<file path="src/rtl/softmax_backward.sv">
// Softmax backward pass: dx_i = y_i * (g_i - sum_j g_j*y_j), signed fixed point.
// One shared multiplier, one element per cycle, start/busy/done handshake.
module softmax_backward #(
    parameter int VEC_SIZE   = 1,
    parameter int DATA_WIDTH = 16,
    parameter int FIXED_PNT  = 8
) (
    input  logic                         clk,
    input  logic                         rst_n,
    input  logic                         start,
    input  logic signed [DATA_WIDTH-1:0] y_in     [VEC_SIZE],
    input  logic signed [DATA_WIDTH-1:0] grad_in  [VEC_SIZE],
    output logic                         busy,
    output logic                         done,
    output logic signed [DATA_WIDTH-1:0] grad_out [VEC_SIZE]
);

    localparam int IW = (VEC_SIZE > 1) ? $clog2(VEC_SIZE) : 1;
    localparam int AW = DATA_WIDTH + $clog2(VEC_SIZE) + 1;
    localparam int PW = 2 * DATA_WIDTH + 1;
    localparam logic [IW-1:0] LAST = IW'(VEC_SIZE - 1);

    typedef enum logic [1:0] {IDLE, DOT, OUT} state_t;

    state_t                       state_reg, state_next;
    logic [IW-1:0]                idx_reg;
    logic signed [AW-1:0]         acc_reg;
    logic signed [DATA_WIDTH-1:0] s_reg;
    logic                         busy_reg;
    logic                         done_reg;
    logic signed [DATA_WIDTH-1:0] y_reg [VEC_SIZE];
    logic signed [DATA_WIDTH-1:0] g_reg [VEC_SIZE];

    logic signed [DATA_WIDTH-1:0] y_sel;
    logic signed [DATA_WIDTH-1:0] g_sel;
    logic signed [DATA_WIDTH:0]   diff;
    logic signed [DATA_WIDTH:0]   mul_b;
    logic signed [PW-1:0]         prod;
    logic signed [PW-1:0]         prod_sh;
    logic signed [DATA_WIDTH-1:0] term;
    logic signed [AW-1:0]         acc_sum;
    logic                         last;

    // Clamp to DATA_WIDTH: in range iff all bits above the sign bit match it.
    function automatic logic signed [DATA_WIDTH-1:0] sat_dw(input logic signed [PW-1:0] v);
        logic [PW-DATA_WIDTH:0] top;
        top = v[PW-1:DATA_WIDTH-1];
        if ((&top) || !(|top))
            return v[DATA_WIDTH-1:0];
        else if (v[PW-1])
            return {1'b1, {(DATA_WIDTH-1){1'b0}}};
        else
            return {1'b0, {(DATA_WIDTH-1){1'b1}}};
    endfunction

    always_comb begin
        y_sel = '0;
        g_sel = '0;
        for (int i = 0; i < VEC_SIZE; i++) begin
            if (idx_reg == IW'(i)) begin
                y_sel = y_reg[i];
                g_sel = g_reg[i];
            end
        end
    end

    // The same multiplier serves the dot product (y*g) and the output pass (y*(g-s)).
    always_comb begin
        diff    = {g_sel[DATA_WIDTH-1], g_sel} - {s_reg[DATA_WIDTH-1], s_reg};
        mul_b   = (state_reg == OUT) ? diff : {g_sel[DATA_WIDTH-1], g_sel};
        prod    = {{(DATA_WIDTH+1){y_sel[DATA_WIDTH-1]}}, y_sel}
                * {{DATA_WIDTH{mul_b[DATA_WIDTH]}}, mul_b};
        prod_sh = prod >>> FIXED_PNT;
        term    = sat_dw(prod_sh);
        acc_sum = acc_reg + AW'(term);
        last    = (idx_reg == LAST);
    end

    always_comb begin
        state_next = state_reg;
        case (state_reg)
            IDLE:    if (start) state_next = DOT;
            DOT:     if (last)  state_next = OUT;
            OUT:     if (last)  state_next = IDLE;
            default: state_next = IDLE;
        endcase
    end

    always_ff @(posedge clk or negedge rst_n) begin
        if (!rst_n)
            state_reg <= IDLE;
        else
            state_reg <= state_next;
    end

    always_ff @(posedge clk or negedge rst_n) begin
        if (!rst_n) begin
            idx_reg  <= '0;
            acc_reg  <= '0;
            s_reg    <= '0;
            busy_reg <= 1'b0;
            done_reg <= 1'b0;
            for (int i = 0; i < VEC_SIZE; i++) begin
                y_reg[i]    <= '0;
                g_reg[i]    <= '0;
                grad_out[i] <= '0;
            end
        end else begin
            done_reg <= 1'b0;
            case (state_reg)
                IDLE: begin
                    if (start) begin
                        idx_reg  <= '0;
                        acc_reg  <= '0;
                        busy_reg <= 1'b1;
                        for (int i = 0; i < VEC_SIZE; i++) begin
                            y_reg[i] <= y_in[i];
                            g_reg[i] <= grad_in[i];
                        end
                    end
                end
                DOT: begin
                    acc_reg <= acc_sum;
                    if (last) begin
                        s_reg   <= sat_dw(PW'(acc_sum));
                        idx_reg <= '0;
                    end else begin
                        idx_reg <= idx_reg + 1'b1;
                    end
                end
                OUT: begin
                    for (int i = 0; i < VEC_SIZE; i++)
                        if (idx_reg == IW'(i))
                            grad_out[i] <= term;
                    if (last) begin
                        idx_reg  <= '0;
                        busy_reg <= 1'b0;
                        done_reg <= 1'b1;
                    end else begin
                        idx_reg <= idx_reg + 1'b1;
                    end
                end
                default: ;
            endcase
        end
    end

    assign busy = busy_reg;
    assign done = done_reg;

endmodule

</file>
<file path="config.mk">
export PLATFORM = ihp-sg13g2
export DESIGN_NAME = softmax_backward
export DESIGN_NICKNAME = d
export VERILOG_FILES = /design/src/rtl/softmax_backward.sv
export SDC_FILE = /design/constraint.sdc
export NUM_CORES = 1
export LEC_CHECK = 0
export ABC_CLOCK_PERIOD_IN_PS = 10810
export BUFFER_PORTS_ARGS = -buffer_cell sg13g2_buf_1
export CAP_MARGIN = 10
export CORE_UTILIZATION = 45
export DETAILED_ROUTE_END_ITERATION = 6
export GPL_TIMING_DRIVEN = 0
export PLACE_DENSITY = 0.7
export SYNTH_ARGS = -nofsm -noshare
export SYNTH_HDL_FRONTEND = slang
export SYNTH_SLANG_ARGS = --single-unit
</file>
<file path="constraint.sdc">
create_clock -name clk -period 10.81 [get_ports clk]
set_input_delay 1.081 -clock clk [delete_from_list [all_inputs] [get_ports clk]]
set_output_delay 1.081 -clock clk [all_outputs]
set_load 0.01 [all_outputs]
</file>
==> flow_metrics.tcl, run 1 <==
set metrics [dict create \
    run_status "finished, violations left" \
    violations "fanout limit" \
    ys_seq_area_share_pct 9.32 \
    core_area_mm2 0.0975 \
    wl_per_cell_um 30.1 \
    firstDrtPassIters 5 \
    start_kind "flop" \
    cts_made_buffers 17 \
    setup_violations 0 \
    start_util_pct 45.9 \
    skew_ns 0.00986 \
    antenna_found_initial 0 \
    route.vias.total 30476 \
    num_antenna_cells 0 \
    drv_fanout 1 \
    syn_to_final_growth_pct 6.28 \
    period_minus_slack_ns 10.04 \
    path_max_fanout 8 \
    rows 82 \
    clock_latency_ns 0.22 \
    die-area_mm2 0.123 \
    clockRootBuffer "buf_16" \
    cts_hold_buf 0 \
    htree_levels 4 \
    portBuffers 52 \
    cp_top_family "buffers and inverters" \
    synth_area_mm2 0.0447 \
    cp_common_cell "buf_1" \
    ios 53 \
    cp.required_ns 10.91 \
    utilization_pct 48.7 \
    cts.sinks 85 \
    wirelength_mm 133 \
    place_inst 4385 \
    cp_data_arrival_time_ns 10.14 \
    synthDistinctLibCells 42 \
    place_hpwl_mm 112 \
    grt_max_degree 17 \
    cpPeakStageDelay_ns 0.27 \
    gp_congestion 0.573 \
    clkTransAtPathRegs_ns 0.03 \
    largest_register_ffs 17 \
    nets 4440 \
    cts_max_path_buffers 2 \
    critical_path_class "reg -> reg" \
    ys_ff_latch 85 \
    die_w_um 350 \
    postSynthAreaPerCell_um2 10.8 \
    gr-usage-all-layers_pct 13.8 \
    taps 0 \
    grt_first_pass_wirelength_mm 197 \
    min_path_type "reg -> reg" \
    final.setup.tns_ns 0 \
    ant_nets 0 \
    ff_latch_area_mm2 0.00416 \
    dr.first_iter.drc_count 3120 \
    hold_viol 0 \
    fillers 6190 \
    max_freq_ghz 0.0996 \
    drc 0 \
    die_y_um 350 \
    fin_crit_sh_pct 92.9 \
    drive_gt1_share_pct 5.57 \
    worst-path-buf-inv 29 \
    vias_per_cell 6.90 \
    syn-num-nets 4154 \
    finalNonFillerCells 4414 \
    maxCapViolCount 0 \
    slew_headroom_pct 76.6 \
    multi_input_area_mm2 0.0349 \
    critPathCaptureType "flop" \
    yosys_most_used_dff "dfrbpq_1" \
    holdWs_ns 0.281 \
    yosysWarnings 1 \
    grt_pass1_vias 27925 \
    critPathSlowestCell "buf_1" \
    synth_cells 4119 \
    slew_violations 0 \
    rsz0062_at_grt "false" \
    cts_tree "done" \
    tightest_slew_ns 0.588 \
    grt_overflow 0 \
]
[worst reg2reg max path, delay by kind of cell (launching register included)]
family                 cells  stage delay [ns]
buffers and inverters     29             4.39
flip-flops                 1             0.17
AND/OR/NAND/NOR           15             1.77
XOR/XNOR                   9             1.47
AO/OA/AOI/OAI             16             2.15
[layer usage]
| metal | share of wire, % | vias to the layer above | wire [um] | track usage [%] |
|---|---|---|---|---|
| Metal3 | 43 | 1948 | 56800 | 21.5 |
| Metal5 | 1.4 | - | 1910 | 0.366 |
| Metal4 | 13 | 148 | 17100 | 2.36 |
| Metal1 | - | 14635 | - | - |
| Metal2 | 43 | 13745 | 56900 | 32.0 |
[what timing repair did]
action,CTS,global route
gates resized for setup,0,2
setup buffers,0,1
setup endpoints to repair,0,12
[cells in the mapped netlist, drive strengths merged, types with 72 or more instances]
library cell,instances,share of area (%)
a221oi,86,2.8
nand2,437,7.1
xor2,120,3.9
nor3,131,2.8
a21oi,324,6.7
nand2b,138,2.8
nand4,72,1.8
inv,122,1.5
buf,539,11
and2,95,1.9
nor2,326,5.3
dfrbpq,85,9.3
nand3,198,4.0
xnor2,386,13
a21o,159,4.5
o21ai,408,8.3
a22oi,90,2.2
[kinds of logic (layout without fill, tap and decap cells)]
group | Yosys count | count (layout) | share of synthesized area (%)
mux | 56 | 56 | 2.27
simple gates | 1744 | 1744 | 34.8
flops | 85 | 85 | 9.32
compound gates | 1067 | 1067 | 24.5
xor+xnor | 506 | 506 | 16.4
buf+inv | 661 | 956 | 12.7
[metrics by stage]
step,cell area [um2],setup slack [ns]
after floorplan,44700,3.76
after global routing,47500,0.0791
after detailed placement,46600,0.752
after global placement,45100,1.95
after CTS,47400,0.698
final,47500,0.767
[worst paths after layout]
kind / startpoint / slack [ns] / depth (start not counted) / to
worst max-delay path: state_reg[0] / 0.77 / 69 / s_reg[11]
worst min-delay path: grad_out[3] / 0.28 / 2 / grad_out[3]
worst max register to register: state_reg[0] / 0.77 / 69 / s_reg[11]
worst min register to register: grad_out[3] / 0.28 / 2 / grad_out[3]
max in group asynchronous: rst_n / 8.46 / 6 / s_reg[10]
min in group asynchronous: rst_n / 1.33 / 2 / y_reg[8]
[placed cells by master (no fill, tap or decap), types with 94 or more instances in the layout]
master / Yosys / final
nor3_1: 123 / 123
buf_1: 361 / 627
and2_1: 94 / 94
nand2_1: 432 / 432
inv_1: 116 / 127
nor2_1: 323 / 323
buf_2: 97 / 97
o21ai_1: 408 / 408
nand3_1: 198 / 198
a21oi_1: 316 / 316
a21o_1: 158 / 158
xor2_1: 120 / 120
xnor2_1: 386 / 386
nand2b_1: 137 / 137
[final cells by class]
| class | count | area share [%] |
|---|---|---|
| multi-input cells | 3373 | 73.4 |
| plain buffers | 539 | 10.5 |
| flip-flops and latches | 85 | 8.77 |
| repair buffers | 267 | 4.11 |
| clock buffers | 17 | 1.62 |
| inverters | 122 | 1.44 |
| clock inverters | 11 | 0.126 |
Power of run 1 is not shown: default switching activity piles up to over one toggle a cycle in this logic, so the estimate is an artifact.
==> run 2: changes to the inputs <==
Settings changed: ABC_CLOCK_PERIOD_IN_PS 10810 to 12400.
Clock period 10.81 ns to 12.4 ns, I/O delays scaled along.
==> flow_metrics.tcl, run 2 (synthesized netlist as in run 1, its figures left out) <==
set metrics [dict create \
    run_status "finished, violations left" \
    violations "fanout limit" \
    cts-resized-gates 0 \
    critical_path_class "reg -> reg" \
    cp_common_cell "buf_1" \
    path_max_fanout 8 \
    cts.sinks 85 \
    mostFrequentLayoutCell "buf_1" \
    grt_overflow 0 \
    wl_metal4_mm 17.4 \
    min_path_type "reg -> reg" \
    cts_max_path_buffers 2 \
    route.vias.total 30485 \
    wirelength_mm 133 \
    portBuffers 52 \
    cts_tree "done" \
    start_util_pct 45.9 \
    cts_setup_buffers 0 \
    place_hpwl_mm 112 \
    syn_to_final_growth_pct 6.18 \
    antenna_found_initial 0 \
    holdWs_ns 0.281 \
    wl_metal3_mm 56.5 \
    grt_max_degree 17 \
    clkTransAtPathRegs_ns 0.03 \
    ff2ff_path_depth 64 \
    drv_fanout 1 \
    cp.required_ns 12.50 \
    critPathSlowestCell "nor4_1" \
    fin_crit_sh_pct 82.5 \
    ios 53 \
    gp_congestion 0.573 \
    slew_headroom_pct 75.5 \
    die_w_um 350 \
    design_area_mm2 0.0474 \
    placed_area_mm2 0.0466 \
    holdPathStages 2 \
    slew_violations 0 \
    die-area_mm2 0.123 \
    firstDrtPassIters 5 \
    rsz0062_at_grt "false" \
    vias_per_cell 6.91 \
    max_freq_ghz 0.0978 \
    gr-usage-all-layers_pct 13.8 \
    ant_nets 0 \
    setup_violations 0 \
    cts_made_buffers 17 \
    layout_common_cells "buf_1 (627), nand2_1 (432), o21ai_1 (408)" \
    final.setup.tns_ns 0 \
    clock_latency_ns 0.22 \
    drive_gt1_share_pct 5.51 \
    taps 0 \
    hold_viol 0 \
    skew_ns 0.00841 \
    grt_first_pass_wirelength_mm 197 \
    dr.first_iter.drc_count 3108 \
    grt_pass1_vias 27925 \
    tightest_slew_ns 0.614 \
    cts_hold_buf 0 \
    cpPeakStageDelay_ns 0.54 \
    start_kind "flop" \
    core_area_mm2 0.0975 \
    cp_data_arrival_time_ns 10.33 \
    htree_levels 4 \
    critPathCaptureType "flop" \
    drc 0 \
    largest_register_ffs 17 \
    clockRootBuffer "buf_16" \
    die_y_um 350 \
    period_minus_slack_ns 10.23 \
    wl_per_cell_um 30.1 \
    rows 82 \
    nets 4439 \
    wl_metal2_mm 56.7 \
    num_antenna_cells 0 \
    maxCapViolCount 0 \
]
run 2: changes by cell type in the layout (fill, tap and decap cells not counted):
cell    before  now
buf_8       33   32
nor4_2      11    9
nor4_1      42   44
run 2: worst max-delay path: cells and delay by family (launching register included):
family,cells,cell delay (ns)
simple gates,21,3.33
xor+xnor,8,1.53
flops,1,0.18
buf+inv,19,2.75
compound gates,16,2.29
run 2: path summary, 6_finish.rpt:
check,to,slack [ns],start
worst max-delay path,s_reg[11],2.17,g_reg[4]
worst min-delay path,grad_out[3],0.28,grad_out[3]
worst max register to register,s_reg[11],2.17,g_reg[4]
worst min register to register,grad_out[3],0.28,grad_out[3]
max in group asynchronous,s_reg[10],9.87,rst_n
min in group asynchronous,y_reg[8],1.50,rst_n
run 2: layer usage:
layer / share of wire, % / global-route usage, %
Metal2: 43 / 32.0
Metal3: 43 / 21.5
Metal4: 13 / 2.36
Metal5: 1.7 / 0.366
run 2: cell type report:
type	instances	area, um2
multi-input combinational	3373	34800
clock buffer	17	771
sequential	85	4160
inverter	122	682
buffer	539	5000
timing repair buffer	266	1930
clock inverter	11	59.9
fill	6192	50000
run 2: through the flow:
step,std cells,worst slack [ns],utilization (%)
after detailed placement,4385,2.34,47.8
after global routing,4413,1.33,48.7
after CTS,4413,2.29,48.7
after floorplan,4119,5.35,-
after global placement,4171,3.54,46.2
final,4413,2.17,48.7
Power of run 2 is left out for the same reason.
